### src/rtl/cam_gray_writer_pkg.sv
// Shared definitions for the grayscale frame writer: FSM states, luma
// weights, RGB565 field positions and the channel widening helpers.
package cam_gray_writer_pkg;

    typedef enum logic [1:0] {
        ST_IDLE   = 2'd0,
        ST_ACTIVE = 2'd1,
        ST_FLUSH  = 2'd2,
        ST_SKIP   = 2'd3
    } state_t;

    // BT.601-style luma weights scaled by 256
    localparam int COEF_R = 77;
    localparam int COEF_G = 150;
    localparam int COEF_B = 29;

    // Bit offsets of the channels inside an RGB565 word
    localparam int R_LSB = 11;
    localparam int G_LSB = 5;
    localparam int B_LSB = 0;

    // Widen a 5-bit channel by replicating its top bits into the LSBs
    function automatic logic [7:0] expand5(input logic [4:0] v);
        return {v, v[4:2]};
    endfunction

    // Widen a 6-bit channel by replicating its top bits into the LSBs
    function automatic logic [7:0] expand6(input logic [5:0] v);
        return {v, v[5:4]};
    endfunction

endpackage

### src/rtl/cam_gray_writer_if.sv
// Pixel-in / frame-buffer-out / SoC handshake bundle of the gray writer.
// slave is the writer side, master is the camera/SoC/memory side.
interface cam_gray_writer_if #(
    parameter int ADDR_W = 18
);
    logic [15:0]       px_data;
    logic              px_valid;
    logic              frame_start;
    logic              line_end;
    logic              buf_release;
    logic              release_bank;
    logic [ADDR_W-1:0] mem_addr;
    logic [7:0]        mem_data;
    logic              mem_we;
    logic              frame_ready;
    logic              ready_bank;
    logic [1:0]        bank_full;
    logic              err_line;
    logic              err_short;
    logic [7:0]        drop_count;

    modport slave (
        input  px_data, px_valid, frame_start, line_end, buf_release, release_bank,
        output mem_addr, mem_data, mem_we, frame_ready, ready_bank, bank_full,
               err_line, err_short, drop_count
    );

    modport master (
        output px_data, px_valid, frame_start, line_end, buf_release, release_bank,
        input  mem_addr, mem_data, mem_we, frame_ready, ready_bank, bank_full,
               err_line, err_short, drop_count
    );
endinterface

### src/rtl/cam_gray_writer_rgb565_to_gray.sv
// Two-stage RGB565 -> 8-bit luma pipeline; valid and write address ride
// alongside the data so the outputs can drive the frame buffer directly.
module rgb565_to_gray
    import cam_gray_writer_pkg::*;
#(
    parameter int AW = 18
) (
    input  logic          pclk,
    input  logic          rst,
    input  logic          in_valid,
    input  logic [15:0]   in_data,
    input  logic [AW-1:0] in_addr,
    output logic          out_valid,
    output logic [7:0]    out_data,
    output logic [AW-1:0] out_addr
);
    logic [7:0]    r8;
    logic [7:0]    g8;
    logic [7:0]    b8;
    logic [15:0]   p_r;
    logic [15:0]   p_g;
    logic [15:0]   p_b;
    logic          s1_valid;
    logic [AW-1:0] s1_addr;

    assign r8 = expand5(in_data[R_LSB +: 5]);
    assign g8 = expand6(in_data[G_LSB +: 6]);
    assign b8 = expand5(in_data[B_LSB +: 5]);

    // Stage 1: weighted channel products (each fits 16 bits)
    always_ff @(posedge pclk or posedge rst) begin
        if (rst) begin
            s1_valid <= 1'b0;
            s1_addr  <= '0;
            p_r      <= '0;
            p_g      <= '0;
            p_b      <= '0;
        end else begin
            s1_valid <= in_valid;
            s1_addr  <= in_addr;
            p_r      <= 16'(COEF_R) * 16'(r8);
            p_g      <= 16'(COEF_G) * 16'(g8);
            p_b      <= 16'(COEF_B) * 16'(b8);
        end
    end

    // Stage 2: sum (max 65280, no overflow) and keep the integer part
    always_ff @(posedge pclk or posedge rst) begin
        if (rst) begin
            out_valid <= 1'b0;
            out_addr  <= '0;
            out_data  <= '0;
        end else begin
            out_valid <= s1_valid;
            out_addr  <= s1_addr;
            out_data  <= 8'((p_r + p_g + p_b) >> 8);
        end
    end
endmodule

### src/rtl/cam_gray_writer.sv
// Camera pixel consumer: tracks frame/line position, feeds the luma
// pipeline, writes into a two-bank frame buffer and hands full banks to
// the SoC, dropping frames while both banks are owned by the SoC.
module cam_gray_writer
    import cam_gray_writer_pkg::*;
#(
    parameter int WIDTH  = 320,
    parameter int HEIGHT = 240,
    parameter int ADDR_W = 18
) (
    input  logic             pclk,
    input  logic             rst,
    cam_gray_writer_if.slave bus
);
    // x can run one past WIDTH so an over-long line is still detectable
    localparam int XW = $clog2(WIDTH + 2);
    localparam int YW = $clog2(HEIGHT + 1);
    localparam int OW = ADDR_W - 1;

    state_t            state;
    logic [XW-1:0]     x;
    logic [YW-1:0]     y;
    logic              bank;
    logic              flush_cnt;
    logic [1:0]        bank_full;
    logic              frame_ready;
    logic              ready_bank;
    logic              err_line;
    logic              err_short;
    logic [7:0]        drop_count;
    logic              in_valid;
    logic [15:0]       in_data;
    logic [ADDR_W-1:0] in_addr;

    logic [1:0]        release_mask;
    logic [1:0]        eff_full;
    logic              accept;
    logic [OW-1:0]     lin;

    // A release in the same cycle is applied before any bank choice
    assign release_mask = bus.buf_release ? (2'b01 << bus.release_bank) : 2'b00;
    assign eff_full     = bank_full & ~release_mask;
    assign accept       = (state == ST_ACTIVE) && bus.px_valid && !bus.frame_start
                          && (x < XW'(WIDTH));
    assign lin          = OW'(y) * OW'(WIDTH) + OW'(x);

    assign bus.bank_full   = bank_full;
    assign bus.frame_ready = frame_ready;
    assign bus.ready_bank  = ready_bank;
    assign bus.err_line    = err_line;
    assign bus.err_short   = err_short;
    assign bus.drop_count  = drop_count;

    // Frame/line tracking, bank ownership and pipeline entry register
    always_ff @(posedge pclk or posedge rst) begin
        if (rst) begin
            state       <= ST_IDLE;
            x           <= '0;
            y           <= '0;
            bank        <= 1'b0;
            flush_cnt   <= 1'b0;
            bank_full   <= 2'b00;
            frame_ready <= 1'b0;
            ready_bank  <= 1'b0;
            err_line    <= 1'b0;
            err_short   <= 1'b0;
            drop_count  <= 8'd0;
            in_valid    <= 1'b0;
            in_data     <= '0;
            in_addr     <= '0;
        end else begin
            frame_ready <= 1'b0;
            err_line    <= 1'b0;
            err_short   <= 1'b0;
            bank_full   <= eff_full;
            in_valid    <= accept;
            if (accept) begin
                in_data <= bus.px_data;
                in_addr <= {bank, lin};
            end
            case (state)
                ST_IDLE, ST_SKIP: begin
                    if (bus.frame_start) begin
                        if (eff_full != 2'b11) begin
                            state <= ST_ACTIVE;
                            bank  <= eff_full[0];
                            x     <= '0;
                            y     <= '0;
                        end else begin
                            state <= ST_SKIP;
                            if (drop_count != 8'hFF)
                                drop_count <= drop_count + 8'd1;
                        end
                    end
                end
                ST_ACTIVE: begin
                    if (bus.frame_start) begin
                        err_short <= 1'b1;
                        x         <= '0;
                        y         <= '0;
                    end else if (bus.line_end) begin
                        err_line <= (x != XW'(WIDTH));
                        x        <= '0;
                        y        <= y + YW'(1);
                        if (y == YW'(HEIGHT - 1)) begin
                            state     <= ST_FLUSH;
                            flush_cnt <= 1'b0;
                        end
                    end else if (bus.px_valid && (x != XW'(WIDTH + 1))) begin
                        x <= x + XW'(1);
                    end
                end
                ST_FLUSH: begin
                    if (flush_cnt) begin
                        bank_full   <= eff_full | (2'b01 << bank);
                        frame_ready <= 1'b1;
                        ready_bank  <= bank;
                        state       <= ST_IDLE;
                    end else begin
                        flush_cnt <= 1'b1;
                    end
                end
                default: state <= ST_IDLE;
            endcase
        end
    end

    rgb565_to_gray #(
        .AW (ADDR_W)
    ) u_gray (
        .pclk      (pclk),
        .rst       (rst),
        .in_valid  (in_valid),
        .in_data   (in_data),
        .in_addr   (in_addr),
        .out_valid (bus.mem_we),
        .out_data  (bus.mem_data),
        .out_addr  (bus.mem_addr)
    );
endmodule

### src/flat_wrapper.sv
// flat-port wrapper written by rule: the top's interface ports become plain ports
module cam_gray_writer_flat import cam_gray_writer_pkg::*;
#(
    parameter int WIDTH  = 320,
    parameter int HEIGHT = 240,
    parameter int ADDR_W = 18
)
  (pclk, rst, bus_px_data, bus_px_valid, bus_frame_start, bus_line_end, bus_buf_release, bus_release_bank, bus_mem_addr, bus_mem_data, bus_mem_we, bus_frame_ready, bus_ready_bank, bus_bank_full, bus_err_line, bus_err_short, bus_drop_count);
  cam_gray_writer_if #(.ADDR_W(ADDR_W)) bus_i ();
  input  logic pclk;
  input  logic rst;
  input wire logic [$bits(bus_i.px_data)-1:0] bus_px_data;
  input wire logic [$bits(bus_i.px_valid)-1:0] bus_px_valid;
  input wire logic [$bits(bus_i.frame_start)-1:0] bus_frame_start;
  input wire logic [$bits(bus_i.line_end)-1:0] bus_line_end;
  input wire logic [$bits(bus_i.buf_release)-1:0] bus_buf_release;
  input wire logic [$bits(bus_i.release_bank)-1:0] bus_release_bank;
  output wire logic [$bits(bus_i.mem_addr)-1:0] bus_mem_addr;
  output wire logic [$bits(bus_i.mem_data)-1:0] bus_mem_data;
  output wire logic [$bits(bus_i.mem_we)-1:0] bus_mem_we;
  output wire logic [$bits(bus_i.frame_ready)-1:0] bus_frame_ready;
  output wire logic [$bits(bus_i.ready_bank)-1:0] bus_ready_bank;
  output wire logic [$bits(bus_i.bank_full)-1:0] bus_bank_full;
  output wire logic [$bits(bus_i.err_line)-1:0] bus_err_line;
  output wire logic [$bits(bus_i.err_short)-1:0] bus_err_short;
  output wire logic [$bits(bus_i.drop_count)-1:0] bus_drop_count;
  assign bus_i.px_data = bus_px_data;
  assign bus_i.px_valid = bus_px_valid;
  assign bus_i.frame_start = bus_frame_start;
  assign bus_i.line_end = bus_line_end;
  assign bus_i.buf_release = bus_buf_release;
  assign bus_i.release_bank = bus_release_bank;
  assign bus_mem_addr = bus_i.mem_addr;
  assign bus_mem_data = bus_i.mem_data;
  assign bus_mem_we = bus_i.mem_we;
  assign bus_frame_ready = bus_i.frame_ready;
  assign bus_ready_bank = bus_i.ready_bank;
  assign bus_bank_full = bus_i.bank_full;
  assign bus_err_line = bus_i.err_line;
  assign bus_err_short = bus_i.err_short;
  assign bus_drop_count = bus_i.drop_count;
  cam_gray_writer #(.WIDTH(WIDTH), .HEIGHT(HEIGHT), .ADDR_W(ADDR_W)) u_core (.pclk(pclk), .rst(rst), .bus(bus_i));
endmodule
### config.mk
export PLATFORM = ihp-sg13g2
export DESIGN_NAME = cam_gray_writer_flat
export DESIGN_NICKNAME = d
export VERILOG_FILES = /design/src/rtl/cam_gray_writer_pkg.sv /design/src/rtl/cam_gray_writer_if.sv /design/src/rtl/cam_gray_writer_rgb565_to_gray.sv /design/src/rtl/cam_gray_writer.sv /design/src/flat_wrapper.sv
export SDC_FILE = /design/constraint.sdc
export NUM_CORES = 1
export LEC_CHECK = 0
export ABC_CLOCK_PERIOD_IN_PS = 3800
export BUFFER_PORTS_ARGS = -buffer_cell sg13g2_buf_2
export CAP_MARGIN = 25
export CELL_PAD_IN_SITES_DETAIL_PLACEMENT = 0
export CELL_PAD_IN_SITES_GLOBAL_PLACEMENT = 1
export CORE_MARGIN = 20
export CORE_UTILIZATION = 48
export DETAILED_ROUTE_END_ITERATION = 10
export GPL_TIMING_DRIVEN = 0
export PLACE_DENSITY_LB_ADDON = 0.1
export SYNTH_ARGS = -nofsm -noshare
export SYNTH_HDL_FRONTEND = slang
export SYNTH_SLANG_ARGS = --single-unit
### constraint.sdc
create_clock -name pclk -period 3.8 [get_ports pclk]
set_input_delay 0.57 -clock pclk [delete_from_list [all_inputs] [get_ports pclk]]
set_output_delay 0.57 -clock pclk [all_outputs]
set_load 0.02 [all_outputs]
==> metrics.csv, run 1 <==
stage,metric,value,unit
setup_path,CP Data Required Time,4050,ps
setup_path,Setup CP Type,flop to flop,
cells_and_area,share of layout cells above drive strength 1,10.2,%
global_route,initial antenna violation count,0,
floorplan,initial core utilization,49.1,%
timing,worst setup margin,1030,ps
timing,fin. max-slew vios,0,
setup_path,CP startpoint kind,flop,
synth,syn avg cell area,15.7,sq um
clock_network,post-CTS setup buffer count,0,
floorplan,chip width,221,um
route,Post-route DRC,0,
power_and_ir_drop,maximum resistive drop on vdd,3.89,mV
synth,synth top area cells,"dfrbpq_1 49%, o21ai_1 7.9%, xnor2_1 5.3%",
synth,"FF+latch count, synth",159,
clock_network,CTS tree,built,
synth,Synth Net Count,1029,
placement,GP Congestion,0.476,
setup_path,Critical Path End Type,flop,
setup_path,worst setup path startpoint,u_core.u_gray.p_b[8]$_DFF_PP0_,
timing,Slew HR,82.8,%
global_route,global route overflow,0,
power_and_ir_drop,power per cell area,320,nW/um^2
worst_hold_path,worst min-delay path class,flop to flop,
synth,Synth Cell Area,15800,sq um
placement,IO Port Bufs,62,
run,Max Cap Violations,0,
route,WL final,30700,um
power_and_ir_drop,Clk network pwr share,30.8,%
synth,sequential cell area fraction in the yosys report,49.3,%
timing,worst slew pin tran,431,ps
timing,max-fanout violation count,1,
cells_and_area,nets@finish,1220,
route,Routed Antenna Nets,0,
route,drt first pass iters,5,
cells_and_area,FF/Latch Area,7790,sq um
timing,final hold violation count,0,
floorplan,Core Rows,47,
clock_network,hold bufs inserted after CTS,0,
global_route,largest net degree at the start of global routing,17,
placement,"worst slack, placed",1040,ps
synth,share of the synthesized area in the top cell type,49.3,%
placement,DP Area,16900,sq um
timing,clk_skew,16.8,ps
route,Iter 0 DRT Violations,472,
cells_and_area,area occupied by multi-input gates,7140,sq um
timing,RSZ-0062 raised after global routing,false,
clock_network,H-tree levels,5,
setup_path,RR Startpoint,u_core.u_gray.p_b[8]$_DFF_PP0_,
clock_network,Bufs on Longest Clock Path,3,
placement,DP HPWL,23000,um
setup_path,worst setup path endpoint,u_core.u_gray.out_data[7]$_DFF_PP0_,
global_route,first-pass GRT wire length,48500,um
floorplan,TAP cells,0,
synth,Post-Syn Instances,1006,
setup_path,Worst R2R Setup Slack,1030,ps
floorplan,chip height,221,um
route,Via-to-Cell Ratio,6.35,
clock_network,clk slew on worst S/H paths,30,ps
synth,yosys warns,1,
run_status,violated checks,max-fanout violations,
clock_network,CTS sink cnt,159,
synth,Synth area leader,dfrbpq_1,
power_and_ir_drop,P_int,4.43,mW
setup_path,FF-to-FF End,u_core.u_gray.out_data[7]$_DFF_PP0_,
cells_and_area,Area growth syn-to-layout,16.7,%
power_and_ir_drop,P_leak,969,nW
power_and_ir_drop,Net Switching,1.46,mW
synth,"Distinct cells, synth",33,
clock_network,Num CTS Buffers,49,
cells_and_area,diode count,0,
timing,Final min period,2770,ps
power_and_ir_drop,Switching Fraction,24.8,%
cells_and_area,number of fill cells,1757,
route,vias post-DR,7599,
floorplan,core area,32100,sq um
clock_network,"Gates resized, CTS repair",0,
timing,Peak Freq,0.361,GHz
global_route,GRT Util Overall,8.47,%
setup_path,Reg2Reg Depth,14,
clock_network,CTS Root Cell,buf_8,
timing,final setup fails,0,
setup_path,Critical Path Fanout Max,5,
floorplan,die area,49000,sq um
clock_network,worst skew pair latency,380,ps
run_status,status,"finished, violations left",
floorplan,Ports,64,
route,wire per inst,25.6,um
power_and_ir_drop,part of the power in registers,45.5,%
setup_path,WP data arrival,3020,ps
global_route,number of global-route vias before repair,7509,
cells_and_area,design area,18400,sq um
power_and_ir_drop,power share of the combinational group,23.7,%
timing,final cycle utilization of the critical path,72.9,%
power_and_ir_drop,power consumption,5.89,mW
layout by cell type (no fill, tap or decap), types with 11 or more instances in the layout:
cell / count
nor3_1: 27
or2_1: 15
inv_1: 51
a21o_1: 25
buf_2: 64
buf_1: 149
dfrbpq_1: 159
nand3_1: 31
nand4_1: 11
buf_8: 34
xor2_1: 22
xnor2_1: 58
buf_16: 16
mux2_1: 18
nor2_1: 107
a221oi_1: 29
a21oi_1: 61
nand2_1: 94
nand2b_1: 17
and2_1: 23
a22oi_1: 12
o21ai_1: 138
sequential cells by signal (all words and copies together), names as in the netlist, 2 cells and up:
signal,count
u_core.u_gray.p_r,15
u_core.u_gray.s1_addr,18
u_core.bus.bank_full,2
u_core.u_gray.out_data,8
u_core.u_gray.p_g,15
u_core.y,8
u_core.x,9
u_core.in_addr,18
u_core.u_gray.p_b,13
u_core.bus.drop_count,8
u_core.state,2
u_core.u_gray.out_addr,18
u_core.in_data,16
routing by layer:
| metal | vias to the layer above | wire (um) | GRT usage, % |
|---|---|---|---|
| Metal5 | - | 12 | 0 |
| Metal4 | 4 | 1370 | 0.644 |
| Metal3 | 193 | 12200 | 11.8 |
| Metal1 | 3935 | - | - |
| Metal2 | 3467 | 17100 | 22.7 |
stage by stage:
| step | instances | setup TNS, ps | util, % | hold slack [ps] |
|---|---|---|---|---|
| 3_3_place_gp | 1068 | -115600 | 50.9 | 184 |
| 6_report | 1196 | 0 | 57.3 | 176 |
| 3_5_place_dp | 1146 | 0 | 52.6 | 184 |
| 5_1_grt | 1196 | 0 | 57.3 | 129 |
| 2_1_floorplan | 1006 | 0 | - | 184 |
| 4_1_cts | 1196 | 0 | 57.3 | 191 |
Yosys cell counts:
master / number
a21o_1: 25
a21oi_1: 61
a221oi_1: 29
a22oi_1: 12
and2_1: 23
and3_1: 3
and4_1: 1
buf_1: 71
buf_2: 2
buf_4: 2
buf_8: 1
dfrbpq_1: 159
inv_1: 50
mux2_1: 18
nand2_1: 94
nand2_2: 1
nand2b_1: 17
nand3_1: 31
nand3b_1: 3
nand4_1: 11
nor2_1: 107
nor2_2: 1
nor2b_1: 9
nor3_1: 27
nor3_2: 2
nor4_1: 9
o21ai_1: 138
or2_1: 15
or2_2: 2
or3_1: 1
or4_1: 1
xnor2_1: 58
xor2_1: 22
kinds of logic after synthesis:
family	share of synthesized area [%]
buffers and inverters	5.44
AOI/OAI and AO/OA	16.9
and+or+nand+nor	18.9
xor gates and xnor gates	7.36
muxes	2.07
DFF	49.3
area by class of cell:
| class | count | area share [%] |
|---|---|---|
| buffer | 76 | 3.18 |
| clock buffer | 49 | 8.16 |
| clock inverter | 1 | 0.0295 |
| inverter | 50 | 1.48 |
| multi-input combinational | 721 | 38.7 |
| sequential | 159 | 42.3 |
| timing repair buffer | 140 | 6.13 |
worst max-delay path, cell delays in order (launching register included):
cell	delay [ps]
dfrbpq_1	220
xnor2_1	140
xnor2_1	210
mux2_1	210
a221oi_1	230
a221oi_1	130
a221oi_1	200
buf_4	150
a21o_1	100
a221oi_1	140
o21ai_1	300
nor3_1	130
or3_1	170
a221oi_1	170
xor2_1	140
worst min-delay path by stage:
stage                                        start                                    to  cells after the start
2_1_floorplan   u_core.u_gray.s1_addr[0]$_DFF_PP0_   u_core.u_gray.out_addr[0]$_DFF_PP0_                      0
3_3_place_gp      u_core.u_gray.s1_valid$_DFF_PP0_     u_core.u_gray.out_valid$_DFF_PP0_                      0
3_5_place_dp   u_core.u_gray.s1_addr[12]$_DFF_PP0_  u_core.u_gray.out_addr[12]$_DFF_PP0_                      0
4_1_cts         u_core.u_gray.s1_addr[5]$_DFF_PP0_   u_core.u_gray.out_addr[5]$_DFF_PP0_                      0
5_1_grt         u_core.u_gray.s1_addr[2]$_DFF_PP0_   u_core.u_gray.out_addr[2]$_DFF_PP0_                      0
6_report                 u_core.in_valid$_DFF_PP0_      u_core.u_gray.s1_valid$_DFF_PP0_                      0
power by group through the flow:
stage	clock network, mW	logic [mW]	registers, mW
floorplan	0	1.05	2.71
global placement	0	1.35	2.72
detailed placement	0	1.39	2.70
CTS	1.84	1.40	2.68
global route	1.92	1.56	2.70
finish	1.81	1.40	2.68
Power figures use the tool's default switching activity.
==> inputs of run 2 (changes only) <==
--- a/config.mk
+++ b/config.mk
@@ -5,13 +5,13 @@
 export SDC_FILE = /design/constraint.sdc
 export NUM_CORES = 1
 export LEC_CHECK = 0
-export ABC_CLOCK_PERIOD_IN_PS = 3800
+export ABC_CLOCK_PERIOD_IN_PS = 2200
 export BUFFER_PORTS_ARGS = -buffer_cell sg13g2_buf_2
 export CAP_MARGIN = 25
 export CELL_PAD_IN_SITES_DETAIL_PLACEMENT = 0
 export CELL_PAD_IN_SITES_GLOBAL_PLACEMENT = 1
 export CORE_MARGIN = 20
-export CORE_UTILIZATION = 48
+export CORE_UTILIZATION = 44
 export DETAILED_ROUTE_END_ITERATION = 10
 export GPL_TIMING_DRIVEN = 0
 export PLACE_DENSITY_LB_ADDON = 0.1
==> constraint.sdc (replaced) <==
create_clock -name pclk -period 2.2 [get_ports pclk]
set_input_delay 0.33 -clock pclk [delete_from_list [all_inputs] [get_ports pclk]]
set_output_delay 0.33 -clock pclk [all_outputs]
set_load 0.02 [all_outputs]
==> run 2 against run 1 <==
Count of clock-buffer cells in the layout is the same. Sequential cell count stayed put. Largest cell class unchanged. First-iteration DRC count rose by 10%. Combinational power increased by 91%. Register-to-register slack worse by 1400 ps. Utilization is 3.6 points lower. Via count up 2.4%. Sequential power increased by 73%. The run ends with max-fanout violations, negative setup slack unresolved. Worst setup slack got worse by 1400 ps.
==> metrics.csv, run 2 (synthesized netlist as in run 1, its figures left out) <==
stage,metric,value,unit
cells_and_area,most frequent cells in the layout,"187 x buf_1, 154 x dfrbpq_1, 138 x o21ai_1",
timing,fin. max-slew vios,0,
global_route,largest net degree at the start of global routing,17,
cells_and_area,nets@finish,1263,
floorplan,Ports,64,
timing,RSZ-0062 raised after global routing,true,
clock_network,CTS Root Cell,buf_8,
global_route,number of global-route vias before repair,7652,
floorplan,TAP cells,0,
setup_path,Critical Path Fanout Max,4,
cells_and_area,"most common cell after layout, fill and taps aside",buf_1,
global_route,grt Metal4 use,0.0587,%
setup_path,WP data arrival,2780,ps
placement,IO Port Bufs,62,
power_and_ir_drop,maximum resistive drop on vdd,12.5,mV
timing,clk_skew,6.90,ps
setup_path,Crit path largest cell delay,210,ps
power_and_ir_drop,power consumption,10.4,mW
timing,final hold violation count,0,
cells_and_area,share of layout cells above drive strength 1,11.1,%
setup_path,crit path cell chain,"xor2_1, xnor2_1, mux2_1, a221oi_1, a221oi_1, a221oi_1, buf_4, a21o_1, a221oi_1, buf_2, o21ai_1, buf_2, buf_1, o21ai_1, o21ai_1, a221oi_1, xnor2_1",
floorplan,chip height,229,um
timing,Slew HR,84.5,%
clock_network,hold bufs inserted after CTS,0,
clock_network,CTS sink cnt,159,
timing,final setup fails,4,
floorplan,Core Rows,49,
clock_network,H-tree levels,5,
timing,worst setup margin,-332,ps
timing,final cycle utilization of the critical path,115,%
route,wire per inst,25.0,um
route,Post-route DRC,0,
route,Via-to-Cell Ratio,6.28,
timing,Peak Freq,0.395,GHz
cells_and_area,biggest regs,"u_core.in_addr: 18 flops, u_core.u_gray.out_addr: 18 flops, u_core.u_gray.s1_addr: 18 flops",
timing,max-fanout violation count,1,
route,Routed Antenna Nets,0,
timing,worst slew pin tran,388,ps
run,Max Cap Violations,0,
cells_and_area,Area growth syn-to-layout,19.1,%
power_and_ir_drop,P_leak,1120,nW
global_route,initial antenna violation count,0,
worst_hold_path,worst min-delay path class,input pin to flop,
floorplan,initial core utilization,45.1,%
cells_and_area,number of fill cells,1991,
floorplan,core area,35000,sq um
run_status,violated checks,"max-fanout violations, negative setup slack",
route,wl on Metal2,17700,um
global_route,gr busiest metal,Metal2,
setup_path,CP Data Required Time,2450,ps
route,Iter 0 DRT Violations,521,
global_route,Metal3 Track Usage GR,11.3,%
clock_network,Num CTS Buffers,49,
setup_path,CP max stage cell,dfrbpq_2,
global_route,global route overflow,0,
route,vias post-DR,7781,
timing,Final min period,2530,ps
global_route,first-pass GRT wire length,48900,um
timing,setup tns final,-1220,ps
global_route,grt Metal2 use,21.5,%
placement,"worst slack, placed",-551,ps
worst_hold_path,hold path depth,3,
global_route,GRT Util Overall,7.92,%
placement,GP Congestion,0.475,
clock_network,clk slew on worst S/H paths,30,ps
setup_path,Setup CP Type,flop to flop,
floorplan,chip width,229,um
route,WL Metal4,1150,um
clock_network,worst skew pair latency,370,ps
setup_path,CP startpoint kind,flop,
route,Metal3 WL,12100,um
route,WL final,31000,um
placement,DP HPWL,23100,um
cells_and_area,diode count,0,
power_and_ir_drop,power per cell area,555,nW/um^2
setup_path,Reg2Reg Depth,17,
run_status,status,"finished, violations left",
clock_network,Bufs on Longest Clock Path,3,
setup_path,CP most frequent cell,a221oi_1,
clock_network,CTS tree,built,
route,drt first pass iters,5,
floorplan,die area,52600,sq um
setup_path,Critical Path End Type,flop,
## run 2: cell types whose count changed in the layout (fill, tap and decap cells not counted), sizes merged
cell  previous run  this run
buf            265       308
## run 2: repair_timing
action | 4_1_cts | 5_1_grt
setup buffers | 35 | 7
setup endpoints to repair | 3 | 12
gates resized for setup | 7 | 5
endpoints found under the hold margin | 0 | 0
cloned | 0 | 0
pin swaps | 32 | 24
## run 2: per-stage QoR
stage | hold slack [ps] | util [%] | cells | area [sq um]
2_1_floorplan | 184 | - | 1006 | 15800
3_3_place_gp | 184 | 46.7 | 1068 | 16400
3_5_place_dp | 184 | 48.4 | 1148 | 16900
4_1_cts | 96.1 | 53.5 | 1233 | 18700
5_1_grt | 93.6 | 53.7 | 1239 | 18800
6_report | 124 | 53.7 | 1239 | 18800
## run 2: per-layer routing
layer	share of wire [%]	up-vias
Metal5	0.058	-
Metal2	57	3514
Metal4	3.7	8
Metal3	39	235
Metal1	-	4024
## run 2: critical path: cells and delay by family, from the launching register on
| family | cells | cell delay, ps |
|---|---|---|
| flip-flops | 1 | 210 |
| XOR/XNOR | 3 | 390 |
| AO/OA/AOI/OAI | 9 | 1150 |
| buffers and inverters | 4 | 480 |
| multiplexers | 1 | 200 |
## run 2: where the power goes
part / internal, mW / switching (mW)
combinational: 1.19 / 1.49
sequential: 4.48 / 0.158
clock: 2.15 / 0.957
total: 7.82 / 2.61
## run 2: layout make-up
cell class                      instances  area (sq um)  area share, %
Buffer                                 76           586           3.12
Clock buffer                           49          1500           8.00
Clock inverter                          1          5.44         0.0290
Inverter                               50           274           1.46
Multi-Input combinational cell        721          7170           38.1
Sequential cell                       159          7800           41.5
Timing Repair Buffer                  183          1460           7.79
## run 2: final timing paths
kind | endpoint | startpoint | slack, ps
min in group asynchronous | u_core.u_gray.s1_addr[8]$_DFF_PP0_ | rst | 490
max in group asynchronous | u_core.u_gray.p_g[4]$_DFF_PP0_ | rst | 890
setup / recovery | u_core.u_gray.out_data[6]$_DFF_PP0_ | u_core.u_gray.p_b[6]$_DFF_PP0_ | -330
setup reg to reg | u_core.u_gray.out_data[6]$_DFF_PP0_ | u_core.u_gray.p_b[6]$_DFF_PP0_ | -330
hold reg to reg | u_core.u_gray.out_addr[16]$_DFF_PP0_ | u_core.u_gray.s1_addr[16]$_DFF_PP0_ | 190
hold / removal | u_core.in_data[3]$_DFFE_PP0P_ | bus_px_data[3] | 120
==> inputs of run 3 (changes only) <==
--- a/config.mk
+++ b/config.mk
@@ -11,7 +11,8 @@
 export CELL_PAD_IN_SITES_DETAIL_PLACEMENT = 0
 export CELL_PAD_IN_SITES_GLOBAL_PLACEMENT = 1
 export CORE_MARGIN = 20
-export CORE_UTILIZATION = 44
+export CORE_UTILIZATION = 45
+export CTS_BUF_LIST = sg13g2_buf_2
 export DETAILED_ROUTE_END_ITERATION = 10
 export GPL_TIMING_DRIVEN = 0
 export PLACE_DENSITY_LB_ADDON = 0.1
==> run 3 against run 2 <==
The run still ends with max-fanout violations, negative setup slack unresolved. Total power decreased by 20%. Clock skew up 14 ps. Global-route usage fell by 0.056 points. Non-clock buffer count fell by 4. Sequential share of layout area is 2.4 points higher. Worst setup slack gained 8.1 ps. Fmax rose by 0.32%. Sequential cell count unchanged. Highest routed layer is now Metal4.
==> metrics.csv, run 3 (synthesized netlist as in run 1, its figures left out) <==
stage,metric,value,unit
run_status,status,"finished, violations left",
run_status,violated checks,"max-fanout violations, negative setup slack",
cells_and_area,most frequent cells in the layout,"171 x buf_1, 154 x dfrbpq_1, 138 x o21ai_1",
clock_network,H-tree levels,5,
cells_and_area,number of fill cells,1939,
global_route,global route overflow,0,
timing,Final min period,2520,ps
setup_path,FF-to-FF End,u_core.u_gray.out_data[7]$_DFF_PP0_,
cells_and_area,nets@finish,1259,
clock_network,clk slew on worst S/H paths,60,ps
timing,Peak Freq,0.396,GHz
setup_path,worst setup path endpoint,u_core.u_gray.out_data[7]$_DFF_PP0_,
placement,GP Congestion,0.473,
route,Iter 0 DRT Violations,472,
route,Via-to-Cell Ratio,6.22,
cells_and_area,design area,17800,sq um
placement,IO Port Bufs,62,
floorplan,Ports,64,
placement,placed insts,1147,
placement,DP HPWL,22800,um
setup_path,Reg2Reg Depth,16,
floorplan,core area,33900,sq um
setup_path,Critical Path End Type,flop,
timing,final cycle utilization of the critical path,115,%
global_route,first-pass GRT wire length,48100,um
setup_path,worst setup path startpoint,u_core.u_gray.p_b[6]$_DFF_PP0_,
global_route,initial antenna violation count,0,
global_route,largest net degree at the start of global routing,17,
timing,worst setup margin,-323,ps
setup_path,CP Data Required Time,2490,ps
power_and_ir_drop,P_leak,1090,nW
cells_and_area,Final Non-Filler Cells,1235,
clock_network,CTS tree,built,
setup_path,RR Startpoint,u_core.u_gray.p_b[6]$_DFF_PP0_,
cells_and_area,biggest regs,"u_core.in_addr: 18 flops, u_core.u_gray.out_addr: 18 flops, u_core.u_gray.s1_addr: 18 flops",
floorplan,Core Rows,48,
timing,RSZ-0062 raised after global routing,true,
timing,clk_skew,20.5,ps
cells_and_area,area occupied by multi-input gates,7170,sq um
setup_path,CP startpoint kind,flop,
power_and_ir_drop,power consumption,8.36,mW
floorplan,initial core utilization,46.6,%
route,Routed Antenna Nets,0,
route,wire per inst,24.5,um
global_route,number of global-route vias before repair,7520,
floorplan,TAP cells,0,
clock_network,CTS sink cnt,159,
timing,fin. max-slew vios,0,
timing,final hold violation count,0,
cells_and_area,diode count,0,
power_and_ir_drop,power per cell area,470,nW/um^2
setup_path,Critical Path Fanout Max,5,
clock_network,worst skew pair latency,440,ps
timing,setup tns final,-923,ps
timing,max-fanout violation count,1,
route,Post-route DRC,0,
route,drt first pass iters,5,
worst_hold_path,worst min-delay path class,input pin to flop,
setup_path,WP data arrival,2820,ps
floorplan,die area,51700,sq um
global_route,GRT Util Overall,7.86,%
route,WL final,30300,um
timing,final setup fails,3,
clock_network,Num CTS Buffers,49,
cells_and_area,"most common cell after layout, fill and taps aside",buf_1,
timing,Slew HR,83.4,%
floorplan,chip width,227,um
run,Max Cap Violations,0,
cells_and_area,Area growth syn-to-layout,12.6,%
setup_path,Worst R2R Setup Slack,-320,ps
timing,worst slew pin tran,417,ps
timing,hold slack,71.4,ps
clock_network,CTS Root Cell,buf_2,
setup_path,Setup CP Type,flop to flop,
cells_and_area,FF/Latch Area,7800,sq um
placement,DP Area,16900,sq um
floorplan,chip height,227,um
clock_network,Bufs on Longest Clock Path,3,
route,vias post-DR,7678,
power_and_ir_drop,maximum resistive drop on vdd,6.90,mV
cells_and_area,share of layout cells above drive strength 1,11.3,%
## run 3: worst min path at each step
stage                                             start                                    to  cells after the start
floorplan            u_core.u_gray.s1_addr[0]$_DFF_PP0_   u_core.u_gray.out_addr[0]$_DFF_PP0_                      0
global placement    u_core.u_gray.s1_addr[16]$_DFF_PP0_  u_core.u_gray.out_addr[16]$_DFF_PP0_                      0
detailed placement   u_core.u_gray.s1_addr[8]$_DFF_PP0_   u_core.u_gray.out_addr[8]$_DFF_PP0_                      0
CTS                                     bus_px_data[14]        u_core.in_data[14]$_DFFE_PP0P_                      3
global route                            bus_px_data[10]        u_core.in_data[10]$_DFFE_PP0P_                      3
finish                                  bus_px_data[10]        u_core.in_data[10]$_DFFE_PP0P_                      3
## run 3: power breakdown
group	internal, mW	switching [mW]
clock	0.440	0.675
combinational	1.19	1.47
sequential	4.44	0.149
total	6.07	2.29
## run 3: layout make-up
class | instances | area share [%]
Buffer | 76 | 3.30
Inverter | 50 | 1.54
Clock inverter | 1 | 0.0306
Timing Repair Buffer | 179 | 8.48
Multi-Input combinational cell | 721 | 40.3
Clock buffer | 49 | 2.50
Sequential cell | 159 | 43.9
## run 3: repair_timing
item | in CTS | in global routing
endpoints found under the setup margin | 3 | 13
pin swaps | 23 | 11
hold buffers | 0 | 9
resized for setup | 6 | 5
setup buffers | 23 | 6
endpoints found under the hold margin | 0 | 9
## run 3: worst max-delay path, stage by stage (launching register included)
cell	delay, ps
dfrbpq_2	220
xor2_1	120
xnor2_1	150
mux2_1	200
a221oi_1	170
a221oi_1	80
buf_2	110
a221oi_1	170
buf_4	140
a21o_1	100
a221oi_1	70
buf_2	120
nor3_2	160
nor4_1	110
or3_1	150
a221oi_1	170
xor2_1	160
## run 3: per-stage QoR
stage | util, % | setup slack, ps
after floorplan | - | -101
after global placement | 48.3 | -547
after detailed placement | 50.0 | -539
after CTS | 51.9 | -259
after global routing | 52.5 | -509
final | 52.5 | -323
## run 3: routing by layer
metal,global-route usage (%),routed length [um],up-vias
Metal5,0,0,-
Metal4,0.0256,1090,0
Metal3,11.1,11700,212
Metal2,21.5,17500,3458
Metal1,-,-,4008
